--- src/rtl/mac_stream_pkg.sv ---
// mac_stream_pkg
//   Shared definitions for the streaming multiply-accumulate block:
//   FSM state encoding and default parameter values.
package mac_stream_pkg;

  typedef enum logic [1:0] {
    ST_ACCUM = 2'd0,
    ST_DRAIN = 2'd1,
    ST_HOLD  = 2'd2
  } mac_state_e;

  localparam int DEF_IN_W    = 4;
  localparam int DEF_ACC_W   = 16;
  localparam int DEF_N_TERMS = 128;
  localparam int DEF_SIGNED  = 0;

endpackage

--- src/rtl/mac_mult_stage.sv ---
// mac_mult_stage
//   Registered multiplier: one product per accepted beat, extended to the
//   accumulator width (zero-extended when SIGNED=0, sign-extended when 1).
// Ports
//   clk, rst       : clock, synchronous active-high reset
//   en_i           : beat accepted this cycle
//   a_i, b_i       : operands
//   prod_valid_o   : prod_o holds a product to be accumulated
//   prod_o         : extended product, ACC_W bits
module mac_mult_stage
  import mac_stream_pkg::*;
#(
  parameter int IN_W   = DEF_IN_W,
  parameter int ACC_W  = DEF_ACC_W,
  parameter int SIGNED = DEF_SIGNED
) (
  input  logic              clk,
  input  logic              rst,
  input  logic              en_i,
  input  logic [IN_W-1:0]   a_i,
  input  logic [IN_W-1:0]   b_i,
  output logic              prod_valid_o,
  output logic [ACC_W-1:0]  prod_o
);

  localparam int PW = 2 * IN_W;

  logic            sx;
  logic [PW-1:0]   a_x;
  logic [PW-1:0]   b_x;
  logic [PW-1:0]   prod_w;
  logic [ACC_W-1:0] prod_ext;
  logic            prod_valid_q;
  logic [ACC_W-1:0] prod_q;

  // Widening both operands first means the low PW bits of an unsigned
  // multiply equal the signed product as well, so one multiplier serves both.
  assign sx     = (SIGNED != 0);
  assign a_x    = {{IN_W{sx & a_i[IN_W-1]}}, a_i};
  assign b_x    = {{IN_W{sx & b_i[IN_W-1]}}, b_i};
  assign prod_w = a_x * b_x;

  if (ACC_W > PW) begin : g_ext
    assign prod_ext = {{(ACC_W-PW){sx & prod_w[PW-1]}}, prod_w};
  end else begin : g_noext
    assign prod_ext = prod_w;
  end

  always_ff @(posedge clk) begin
    if (rst) begin
      prod_valid_q <= 1'b0;
      prod_q       <= '0;
    end else begin
      prod_valid_q <= en_i;
      if (en_i) prod_q <= prod_ext;
    end
  end

  assign prod_valid_o = prod_valid_q;
  assign prod_o       = prod_q;

endmodule

--- src/rtl/mac_stream_accum.sv ---
// mac_stream_accum
//   Streaming MAC: accumulates in_a*in_b over a frame (ended by in_last or
//   the N_TERMS-th beat) and presents sum, beat count and sticky overflow.
//   Optional macro MAC_SATURATE_EN: clamp at the crossed bound instead of
//   wrapping; the overflow flag behaves the same either way.
// Ports
//   clk, rst                          : clock, synchronous active-high reset
//   in_valid/in_ready/in_a/in_b/in_last : operand stream
//   out_valid/out_ready/out_sum/out_count/out_ovf : result stream
//
// state    | meaning
// ST_ACCUM | accepting beats, in_ready=1
// ST_DRAIN | final product in flight to the accumulator
// ST_HOLD  | result presented, waiting for out_ready
module mac_stream_accum
  import mac_stream_pkg::*;
#(
  parameter int IN_W    = DEF_IN_W,
  parameter int ACC_W   = DEF_ACC_W,
  parameter int N_TERMS = DEF_N_TERMS,
  parameter int SIGNED  = DEF_SIGNED
) (
  input  logic                         clk,
  input  logic                         rst,
  input  logic                         in_valid,
  output logic                         in_ready,
  input  logic [IN_W-1:0]              in_a,
  input  logic [IN_W-1:0]              in_b,
  input  logic                         in_last,
  output logic                         out_valid,
  input  logic                         out_ready,
  output logic [ACC_W-1:0]             out_sum,
  output logic [$clog2(N_TERMS+1)-1:0] out_count,
  output logic                         out_ovf
);

  localparam int CNT_W = $clog2(N_TERMS+1);
  localparam logic [CNT_W-1:0] LAST_CNT = CNT_W'(N_TERMS - 1);
  localparam logic [ACC_W-1:0] U_MAX = {ACC_W{1'b1}};
  localparam logic [ACC_W-1:0] S_MAX = {1'b0, {(ACC_W-1){1'b1}}};
  localparam logic [ACC_W-1:0] S_MIN = {1'b1, {(ACC_W-1){1'b0}}};

  mac_state_e       state_q;
  logic [ACC_W-1:0] acc_q;
  logic [CNT_W-1:0] cnt_q;
  logic             ovf_q;
  logic             out_valid_q;
  logic             in_ready_q;

  logic             accept;
  logic             prod_valid;
  logic [ACC_W-1:0] prod;
  logic [ACC_W:0]   sum_full;
  logic             add_ovf;
  logic [ACC_W-1:0] acc_d;

  assign accept = in_valid & in_ready_q;

  mac_mult_stage #(
    .IN_W   (IN_W),
    .ACC_W  (ACC_W),
    .SIGNED (SIGNED)
  ) u_mult (
    .clk          (clk),
    .rst          (rst),
    .en_i         (accept),
    .a_i          (in_a),
    .b_i          (in_b),
    .prod_valid_o (prod_valid),
    .prod_o       (prod)
  );

  always_comb begin
    sum_full = {1'b0, acc_q} + {1'b0, prod};
    // Signed overflow: both addends share a sign the result does not.
    if (SIGNED != 0)
      add_ovf = (acc_q[ACC_W-1] == prod[ACC_W-1]) &&
                (sum_full[ACC_W-1] != acc_q[ACC_W-1]);
    else
      add_ovf = sum_full[ACC_W];
    acc_d = sum_full[ACC_W-1:0];
`ifdef MAC_SATURATE_EN
    // A positive product can only cross the top bound, a negative one the bottom.
    if (add_ovf) begin
      if (SIGNED != 0) acc_d = prod[ACC_W-1] ? S_MIN : S_MAX;
      else             acc_d = U_MAX;
    end
`endif
  end

  always_ff @(posedge clk) begin
    if (rst) begin
      state_q     <= ST_ACCUM;
      acc_q       <= '0;
      cnt_q       <= '0;
      ovf_q       <= 1'b0;
      out_valid_q <= 1'b0;
      in_ready_q  <= 1'b1;
    end else begin
      if (prod_valid) begin
        acc_q <= acc_d;
        ovf_q <= ovf_q | add_ovf;
      end
      if (accept) cnt_q <= cnt_q + CNT_W'(1);

      case (state_q)
        ST_ACCUM: begin
          if (accept && (in_last || cnt_q == LAST_CNT)) begin
            state_q    <= ST_DRAIN;
            in_ready_q <= 1'b0;
          end
        end
        ST_DRAIN: begin
          state_q     <= ST_HOLD;
          out_valid_q <= 1'b1;
        end
        ST_HOLD: begin
          if (out_ready) begin
            state_q     <= ST_ACCUM;
            acc_q       <= '0;
            cnt_q       <= '0;
            ovf_q       <= 1'b0;
            out_valid_q <= 1'b0;
            in_ready_q  <= 1'b1;
          end
        end
        default: begin
          state_q     <= ST_ACCUM;
          out_valid_q <= 1'b0;
          in_ready_q  <= 1'b1;
        end
      endcase
    end
  end

  assign in_ready  = in_ready_q;
  assign out_valid = out_valid_q;
  assign out_sum   = acc_q;
  assign out_count = cnt_q;
  assign out_ovf   = ovf_q;

  // Parameters outside their legal ranges are not supported.
  if (SIGNED != 0) begin : g_s_used
  end
  logic unused_bounds;
  assign unused_bounds = ^{U_MAX, S_MAX, S_MIN};

endmodule

--- config.mk ---
export PLATFORM = ihp-sg13g2
export DESIGN_NAME = mac_stream_accum
export DESIGN_NICKNAME = d
export VERILOG_FILES = /design/src/rtl/mac_stream_pkg.sv /design/src/rtl/mac_mult_stage.sv /design/src/rtl/mac_stream_accum.sv
export SDC_FILE = /design/constraint.sdc
export NUM_CORES = 1
export LEC_CHECK = 0
export BUFFER_PORTS_ARGS = -buffer_cell sg13g2_buf_2
export CAP_MARGIN = 20
export CORE_ASPECT_RATIO = 1.5
export CORE_MARGIN = 20
export CORE_UTILIZATION = 58
export CTS_CLUSTER_SIZE = 5
export DETAILED_ROUTE_END_ITERATION = 10
export PLACE_DENSITY = 0.82
export SKIP_LAST_GASP = 1
export SLEW_MARGIN = 40
export SYNTH_ARGS = -nofsm -noshare
export SYNTH_HDL_FRONTEND = slang
export SYNTH_SLANG_ARGS = --single-unit
--- constraint.sdc ---
create_clock -name clk -period 2.2 [get_ports clk]
set_clock_uncertainty 0.05 [all_clocks]
set_input_delay 0.11 -clock clk [delete_from_list [all_inputs] [get_ports clk]]
set_output_delay 0.11 -clock clk [all_outputs]
set_load 0.05 [all_outputs]
==> impl_metrics.env, run 1 <==
export IMPL_outcome="completed"
export IMPL_synth_area_mux_share_pct=0.798
export IMPL_final_nets=424
export IMPL_grt_pass1_vias=2186
export IMPL_track_usage_pct=6.50
export IMPL_die_w_um=112
export IMPL_first_pass_iters=4
export IMPL_routed_wl_mm=7.54
export IMPL_clock_latency_ns=0.22
export IMPL_place_hpwl_mm=6.07
export IMPL_diodes=0
export IMPL_r2r_slack_ns=0.29
export IMPL_synth_simple_area_share_pct=28.5
export IMPL_fmax_ghz=0.522
export IMPL_final_period_utilization_pct=87.0
export IMPL_min_to="out_valid$_SDFFE_PP0P_"
export IMPL_cts_setup_buffers=0
export IMPL_dr_first_iter_drc_count=133
export IMPL_cp_required_ns=2.25
export IMPL_critical_path_class="reg -> reg"
export IMPL_slew_violations=0
export IMPL_hold_start="out_ready"
export IMPL_tns_ns=0
export IMPL_post_route_drc_count=0
export IMPL_syn_avg_cell_area_um2=14.1
export IMPL_min_period_ns=1.91
export IMPL_yosys_warnings=1
export IMPL_synth_seq_area_share_pct=41.0
export IMPL_worst_r2r_endpoint="out_sum[14]$_SDFF_PP0_"
export IMPL_area_delta_synth_final_pct=17.1
export IMPL_grt_max_degree=9
export IMPL_fin_ws_ns=0.285
export IMPL_setup_viol=0
export IMPL_drive_above_1_share_pct=12.2
export IMPL_cts_buffer_depth=2
export IMPL_synth_xor_area_share_pct=10.2
export IMPL_finalHoldViolCount=0
export IMPL_syn_instance_count=322
export IMPL_r2r_start="out_sum[1]$_SDFF_PP0_"
export IMPL_taps=0
export IMPL_synthesis_area_um2=4550
export IMPL_wirelength_metal2_mm=4.45
export IMPL_dp_worst_setup_slack_ns=0.319
export IMPL_ir_worst_vdd_v=0.00172
export IMPL_grt_pass1_wl_mm=12.3
export IMPL_numCtsBuffers=9
export IMPL_route_detailed_wl_per_inst_um=18.3
export IMPL_yosysUniqueCellTypes=28
export IMPL_startpoint_type="flop"
export IMPL_die_area_um2=16700
export IMPL_coreArea_um2=7350
export IMPL_rows=27
export IMPL_synth_seq_cells=38
export IMPL_ff2ff_path_depth=8
export IMPL_endpoint_kind="flop"
export IMPL_design_area_um2=5320
export IMPL_worstMarginPinSlew_ns=0.279
export IMPL_min_path_type="in -> reg"
export IMPL_port_buffers=39
export IMPL_num_vias=2259
export IMPL_mostFrequentLayoutCell="nor2_1"
export IMPL_clkTransAtPathRegs_ns=0.04
export IMPL_die_height_um=148
export IMPL_route_metal3_wl_mm=2.92
export IMPL_dr_wl_metal4_um=174
export IMPL_synth_compound_area_share_pct=15.1
export IMPL_final_cell_mix="nor2_1 (43), buf_2 (39), nand2_1 (38), dfrbpq_1 (38), tiehi (38)"
export IMPL_p_per_area_nw_per_um2=278
export IMPL_clock_sinks=38
export IMPL_ctsHoldBuffers=0
export IMPL_h_tree_depth=3
export IMPL_start_util_pct=61.9
export IMPL_path_max_fanout=6
export IMPL_overflow=0
export IMPL_whs_path_depth=4
export IMPL_cts_resized_gates=0
export IMPL_viasPerCell=5.50
export IMPL_postPlaceCellArea_um2=5180
export IMPL_cts_tree="built"
export IMPL_place_gp_congestion=0.518
export IMPL_antenna_found_initial=0
export IMPL_cp_arrival_ns=1.96
export IMPL_cap_violations=0
export IMPL_drv_fanout=0
export IMPL_leakagePower_nw=148
export IMPL_synth_comb_area_leader="simple AND/OR/NAND/NOR gates"
export IMPL_io_pins=40
export IMPL_antenna_left=0
export IMPL_grt_setup_unrepaired="no"
export IMPL_slew_headroom_pct=88.9
export IMPL_cts_root_buf="buf_4"
## registers in the layout, indices dropped and copies added, names as in the netlist
register,flops
u_mult.prod_valid_o,1
out_ovf,1
out_sum,16
u_mult.prod_o,8
out_valid,1
out_count,8
state_q,2
in_ready,1
## Yosys cell counts
master,number,area (um^2)
a21o_1,10,127
a21oi_1,28,254
a21oi_2,1,14.5
a221oi_1,5,72.6
a22oi_1,5,54.2
and2_1,7,63.5
and3_1,2,25.4
and4_1,6,87.1
buf_1,14,102
dfrbpq_1,38,1860
inv_1,17,92.5
mux2_1,2,36.3
nand2_1,38,276
nand2b_1,7,63.5
nand3_1,16,145
nand3b_1,4,50.8
nand4_1,3,32.7
nor2_1,43,312
nor2b_1,8,72.6
nor3_1,8,72.6
nor4_1,2,21.8
o21ai_1,18,163
or2_1,4,36.3
or2_2,1,10.9
or3_1,2,25.4
tiehi,1,7.26
xnor2_1,19,276
xor2_1,13,189
## cells by family (layout without fill, tap and decap cells)
logic type | count (synthesis) | in the layout
compound gates | 67 | 67
xor+xnor | 32 | 32
buf+inv | 31 | 83
flops | 38 | 38
mux | 2 | 2
other cells | 1 | 38
simple gates | 151 | 151
## layer usage
metal	up-vias	GRT usage (%)	share of wire (%)
Metal3	51	8.74	39
Metal1	1257	-	-
Metal4	0	0	2.3
Metal5	-	0	0
Metal2	951	18.6	59
## critical path, cell delays in order (launching register included)
cell,delay [ns]
dfrbpq_1,0.22
a22oi_1,0.11
o21ai_1,0.26
a21oi_2,0.16
a221oi_1,0.27
nand4_1,0.31
a21o_1,0.20
or3_1,0.14
a21oi_1,0.07
## power breakdown
part / internal (mW) / switching, mW
combinational: 0.0717 / 0.117
clock: 0.152 / 0.151
sequential: 0.969 / 0.0210
## worst max-delay path by stage
stage	endpoint	startpoint	slack, ns	cells after the start
floorplan	out_sum[14]$_SDFF_PP0_	out_sum[1]$_SDFF_PP0_	0.32	8
global placement	out_sum[14]$_SDFF_PP0_	out_sum[1]$_SDFF_PP0_	0.37	8
detailed placement	out_sum[14]$_SDFF_PP0_	out_sum[1]$_SDFF_PP0_	0.32	8
CTS	out_sum[14]$_SDFF_PP0_	out_sum[1]$_SDFF_PP0_	0.30	8
global route	out_sum[12]$_SDFF_PP0_	out_sum[1]$_SDFF_PP0_	0.08	8
finish	out_sum[14]$_SDFF_PP0_	out_sum[1]$_SDFF_PP0_	0.29	8
## metrics by stage
stage | power [mW] | hold WS (ns) | util [%] | instances
after floorplan | 1.14 | 0.121 | - | 359
after global placement | 1.18 | 0.225 | 70.5 | 400
after detailed placement | 1.19 | 0.232 | 70.5 | 400
after CTS | 1.49 | 0.0667 | 72.4 | 411
after global routing | 1.54 | 0.0680 | 72.4 | 411
final | 1.48 | 0.0775 | 72.4 | 411
## layout make-up
type / instances / area, um^2
Multi-Input combinational cell: 252 / 2480
Clock inverter: 2 / 10.9
Fill cell: 367 / 2020
Clock buffer: 9 / 131
Tie cell: 38 / 276
Sequential cell: 38 / 1860
Timing Repair Buffer: 55 / 470
Inverter: 17 / 92.5
Power figures use the tool's default switching activity.
==> inputs of run 2 (changes only) <==
--- a/config.mk
+++ b/config.mk
@@ -9,12 +9,14 @@
 export CAP_MARGIN = 20
 export CORE_ASPECT_RATIO = 1.5
 export CORE_MARGIN = 20
-export CORE_UTILIZATION = 58
+export CORE_UTILIZATION = 60
 export CTS_CLUSTER_SIZE = 5
 export DETAILED_ROUTE_END_ITERATION = 10
+export HOLD_SLACK_MARGIN = 0.1
 export PLACE_DENSITY = 0.82
 export SKIP_LAST_GASP = 1
 export SLEW_MARGIN = 40
 export SYNTH_ARGS = -nofsm -noshare
 export SYNTH_HDL_FRONTEND = slang
+export SYNTH_HIERARCHICAL = 1
 export SYNTH_SLANG_ARGS = --single-unit
==> run 2 against run 1 <==
  * Highest routed layer unchanged
  * Clock-buffer cell count stayed put
  * Cell area increased by 23%
  * Core utilization down 3.0 points
  * Global-route usage increased by 1.4 points
  * Worst setup slack improved by 0.036 ns
  * Die area increased by 18%
  * Wire length grew 46%
  * Largest cell class unchanged
  * Flip-flop and latch count stayed put
  * Total power grew 11%
  * Non-clock buffer count rose by 10
  * Maximum frequency rose by 1.9%
==> impl_metrics.env, run 2 <==
export IMPL_outcome="completed"
export IMPL_antenna_found_initial=0
export IMPL_place_inst=522
export IMPL_wirelength_metal2_mm=6.72
export IMPL_mostFrequentLayoutCell="nor2_1"
export IMPL_antenna_left=0
export IMPL_area_delta_synth_final_pct=10.6
export IMPL_die_height_um=162
export IMPL_diodes=0
export IMPL_grt_setup_unrepaired="no"
export IMPL_min_period_ns=1.88
export IMPL_synth_seq_cells=38
export IMPL_p_per_area_nw_per_um2=250
export IMPL_yosysTopAreaCell="dfrbpq_1"
export IMPL_startpoint_type="flop"
export IMPL_dr_wl_metal4_um=646
export IMPL_min_path_type="in -> reg"
export IMPL_fin_cells=535
export IMPL_endpoint_kind="flop"
export IMPL_nFillCells=488
export IMPL_yosys_warnings=4
export IMPL_clock_sinks=38
export IMPL_numCtsBuffers=9
export IMPL_cts_buffer_depth=2
export IMPL_setup_viol=0
export IMPL_grt_max_degree=10
export IMPL_synth_seq_area_share_pct=31.4
export IMPL_synthesis_area_um2=5930
export IMPL_synth_top_area_share_pct=31.4
export IMPL_start_util_pct=62.8
export IMPL_fmax_ghz=0.532
export IMPL_num_vias=3359
export IMPL_dr_first_iter_drc_count=222
export IMPL_cts_tree="built"
export IMPL_first_pass_iters=5
export IMPL_syn_instance_count=446
export IMPL_final_cell_mix="nor2_1 (48), a21oi_1 (43), buf_2 (39)"
export IMPL_syn_avg_cell_area_um2=13.3
export IMPL_tns_ns=0
export IMPL_clkTransAtPathRegs_ns=0.05
export IMPL_final_nets=548
export IMPL_slew_violations=0
export IMPL_die_area_um2=19600
export IMPL_routed_wl_mm=11.0
export IMPL_h_tree_depth=3
export IMPL_leakagePower_nw=208
export IMPL_post_route_drc_count=0
export IMPL_route_metal3_wl_mm=3.62
export IMPL_cp_arrival_ns=1.94
export IMPL_yosysMostFrequentCell="nor2_1"
export IMPL_drive_above_1_share_pct=10.5
export IMPL_place_gp_congestion=0.504
export IMPL_dp_worst_setup_slack_ns=0.361
export IMPL_worstMarginPinSlew_ns=0.315
export IMPL_multi_input_area_um2=3500
export IMPL_power_total_mw=1.64
export IMPL_place_hpwl_mm=8.89
export IMPL_slew_headroom_pct=87.4
export IMPL_path_max_fanout=6
export IMPL_yosysUniqueCellTypes=39
export IMPL_grt_pass1_vias=2948
export IMPL_grt_pass1_wl_mm=17.6
export IMPL_synth_area_leaders="dfrbpq_1 (31%), a21oi_1 (6.6%), nor2_1 (5.9%), o21ai_1 (4.6%), nand2_1 (4.5%)"
export IMPL_largest_reg_flops=16
export IMPL_synthFlopType="dfrbpq_1"
export IMPL_ys_top_cells_by_count="nor2_1 (48), a21oi_1 (43), dfrbpq_1 (38)"
export IMPL_cts_root_buf="buf_4"
export IMPL_overflow=0
export IMPL_seqCellArea_um2=1860
export IMPL_coreArea_um2=9450
export IMPL_rows=31
export IMPL_fin_ws_ns=0.321
export IMPL_cap_violations=0
export IMPL_finalHoldViolCount=0
export IMPL_taps=0
export IMPL_critical_path_class="reg -> reg"
export IMPL_port_buffers=39
export IMPL_route_detailed_wl_per_inst_um=20.5
export IMPL_ir_worst_vdd_v=0.00369
export IMPL_io_pins=40
export IMPL_track_usage_pct=7.88
export IMPL_die_w_um=121
export IMPL_viasPerCell=6.28
export IMPL_cp_required_ns=2.26
export IMPL_final_period_utilization_pct=85.4
export IMPL_clock_latency_ns=0.23
export IMPL_drv_fanout=0
run 2: where the power goes:
part           switching (mW)  internal, mW
sequential             0.0348         0.983
combinational           0.198         0.113
clock                   0.156         0.153
total                   0.389          1.25
run 2: cell type report:
cell class              instances  area share (%)
repair buffers                 65            8.54
clock inverters                 2           0.166
multi-input cells             345            53.4
flip-flops and latches         38            28.4
inverters                      30            2.49
clock buffers                   9            1.99
tie cells                      46            5.09
run 2: timing repair:
item / in CTS / in global routing
hold endpoints to repair: 5 / 0
setup buffers: 0 / 0
gates resized for setup: 0 / 0
hold buffers: 2 / 0
run 2: per-stage QoR:
stage / instance area [um^2] / hold slack [ns] / util (%)
after floorplan: 6250 / 0.116 / -
after global placement: 6390 / 0.228 / 67.6
after detailed placement: 6390 / 0.233 / 67.6
after CTS: 6560 / 0.118 / 69.5
after global routing: 6560 / 0.141 / 69.5
final: 6560 / 0.124 / 69.5
run 2: per-layer routing:
| layer | global-route usage, % | vias to the layer above | part of all wire, % |
|---|---|---|---|
| Metal3 | 9.15 | 126 | 33 |
| Metal1 | - | 1724 | - |
| Metal4 | 0.0715 | 0 | 5.9 |
| Metal5 | 0 | - | 0 |
| Metal2 | 23.9 | 1509 | 61 |
run 2: cells by family after synthesis:
group / Yosys count / share of synthesized area, %
flip-flops: 38 / 31.4
buffers and inverters: 60 / 9.21
AO/OA/AOI/OAI: 105 / 18.4
AND/OR/NAND/NOR: 207 / 32.3
multiplexers: 5 / 1.53
XOR/XNOR: 28 / 6.85
other: 3 / 0.367
run 2: path summary, 6_finish.rpt:
check                           from                 endpoint  slack (ns)  cells after the start
max            out_sum[0]$_SDFF_PP0_   out_sum[15]$_SDFF_PP0_        0.32                      8
min reg2reg  state_q[1]$_SDFFE_PP0P_  state_q[0]$_SDFFE_PP0P_        0.27                      1
min                        out_ready  state_q[1]$_SDFFE_PP0P_        0.12                      5
max reg2reg    out_sum[0]$_SDFF_PP0_   out_sum[15]$_SDFF_PP0_        0.32                      8
run 2: worst max-delay path, stage by stage (launching register included):
cell      delay [ns]
dfrbpq_1        0.24
a21o_1          0.15
a221oi_1        0.10
o21ai_1         0.24
nand3_1         0.18
a221oi_1        0.33
or3_2           0.21
a22oi_1         0.08
or4_1           0.19
==> inputs of run 3 (changes only) <==
==> constraint.sdc (replaced) <==
create_clock -name clk -period 2 [get_ports clk]
set_clock_uncertainty 0.05 [all_clocks]
set_input_delay 0.1 -clock clk [delete_from_list [all_inputs] [get_ports clk]]
set_output_delay 0.1 -clock clk [all_outputs]
set_load 0.05 [all_outputs]
==> run 3 against run 2 <==
  * Worst hold slack better by 0.0063 ns
  * Clock power increased by 11%
  * Maximum frequency increased by 2.9%
  * Global-route usage up 0.28 points
  * Critical path depth is the same
  * Core utilization rose by 0.17 points
  * Cell count up 0.19%
  * Combinational power rose by 10%
==> impl_metrics.env, run 3 (synthesized netlist as in run 2, its figures left out) <==
export IMPL_outcome="completed"
export IMPL_path_max_fanout=7
export IMPL_diodes=0
export IMPL_dr_wl_metal4_um=764
export IMPL_tns_ns=0
export IMPL_cp_num_buf_inv=0
export IMPL_final_nets=549
export IMPL_route_metal3_wl_mm=3.74
export IMPL_fin_cells=536
export IMPL_largest_reg_flops=16
export IMPL_slowest_delay_ns=0.27
export IMPL_overflow=0
export IMPL_final_period_utilization_pct=91.3
export IMPL_ctsHoldBuffers=3
export IMPL_cp_arrival_ns=1.89
export IMPL_dr_first_iter_drc_count=240
export IMPL_antenna_left=0
export IMPL_min_path_type="in -> reg"
export IMPL_grt_max_degree=10
export IMPL_drive_above_1_share_pct=10.4
export IMPL_port_buffers=39
export IMPL_cts_root_buf="buf_4"
export IMPL_setup_viol=0
export IMPL_die_area_um2=19600
export IMPL_timing_hold_ws_ns=0.130
export IMPL_cts_setup_buffers=0
export IMPL_post_route_drc_count=0
export IMPL_coreArea_um2=9450
export IMPL_first_pass_iters=5
export IMPL_area_delta_synth_final_pct=10.9
export IMPL_startpoint_type="flop"
export IMPL_fin_ws_ns=0.173
export IMPL_worst_path_most_repeated_cell="a221oi_1"
export IMPL_taps=0
export IMPL_cts_resized_gates=0
export IMPL_clock_sinks=38
export IMPL_track_usage_pct=8.16
export IMPL_grt_pass1_vias=3045
export IMPL_place_hpwl_mm=9.01
export IMPL_dp_worst_setup_slack_ns=0.216
export IMPL_place_inst=522
export IMPL_numCtsBuffers=9
export IMPL_io_pins=40
export IMPL_mostFrequentLayoutCell="nor2_1"
export IMPL_num_vias=3363
export IMPL_critical_path_class="reg -> reg"
export IMPL_min_period_ns=1.83
export IMPL_slew_violations=0
export IMPL_crit_family="simple AND/OR/NAND/NOR gates"
export IMPL_grt_pass1_wl_mm=18.2
export IMPL_cap_violations=0
export IMPL_slew_headroom_pct=87.7
export IMPL_cts_buffer_depth=2
export IMPL_endpoint_kind="flop"
export IMPL_final_cell_mix="nor2_1 (48), a21oi_1 (43), buf_2 (39)"
export IMPL_worstMarginPinSlew_ns=0.309
export IMPL_viasPerCell=6.27
export IMPL_p_per_area_nw_per_um2=275
export IMPL_die_height_um=162
export IMPL_drv_fanout=0
export IMPL_utilization_pct=69.6
export IMPL_clock_latency_ns=0.23
export IMPL_cts_tree="built"
export IMPL_route_detailed_wl_per_inst_um=20.9
export IMPL_routed_wl_mm=11.2
export IMPL_rows=31
export IMPL_cp_required_ns=2.06
export IMPL_fmax_ghz=0.547
export IMPL_antenna_found_initial=0
export IMPL_h_tree_depth=3
export IMPL_clkTransAtPathRegs_ns=0.04
export IMPL_critPathSlowestCell="nor4_1"
export IMPL_place_gp_congestion=0.497
export IMPL_ir_worst_vdd_v=0.00188
export IMPL_start_util_pct=62.8
export IMPL_finalHoldViolCount=0
export IMPL_wirelength_metal2_mm=6.69
export IMPL_grt_setup_unrepaired="no"
export IMPL_die_w_um=121
export IMPL_leakagePower_nw=201
export IMPL_path_cells="a21o_1, a221oi_1, nor3_1, nor4_1, a221oi_1, or3_2, and4_1, or4_1"
## run 3: power by group
| part | internal (mW) | total, mW | switching, mW |
|---|---|---|---|
| Sequential | 1.08 | 1.12 | 0.0394 |
| Clock | 0.168 | 0.344 | 0.176 |
| Combinational | 0.125 | 0.343 | 0.218 |
## run 3: worst paths after layout
| path | slack [ns] | endpoint | start | depth (start not counted) |
|---|---|---|---|---|
| worst max-delay path | 0.17 | out_sum[15]$_SDFF_PP0_ | u_mult/prod_o[4]$_SDFFE_PP0P_ | 8 |
| worst min-delay path | 0.13 | out_count[2]$_SDFF_PP0_ | in_valid | 4 |
| worst min register to register | 0.28 | state_q[0]$_SDFFE_PP0P_ | state_q[1]$_SDFFE_PP0P_ | 1 |
| worst max register to register | 0.17 | out_sum[15]$_SDFF_PP0_ | u_mult/prod_o[4]$_SDFFE_PP0P_ | 8 |
## run 3: area by class of cell
type                       count  area (um^2)
multi-input combinational    345         3500
clock inverter                 2         10.9
tie                           46          334
sequential                    38         1860
fill                         500         2870
inverter                      30          163
timing repair buffer          66          577
clock buffer                   9          131
## run 3: worst min-delay path, cell delays in order
cell	delay (ns)
buf_2	0.07
and4_1	0.10
xnor2_1	0.07
nor2_1	0.03
## run 3: metal layers
layer	vias to the layer above	track usage [%]	share of wire (%)
Metal2	1503	24.6	60
Metal1	1720	-	-
Metal5	-	0	0
Metal4	0	0.286	6.8
Metal3	140	9.45	33
## run 3: through the flow
step                power [mW]  area [um^2]
finish                    1.81         6580
global route              1.89         6580
CTS                       1.81         6580
detailed placement        1.46         6390
global placement          1.45         6390
floorplan                 1.40         6250
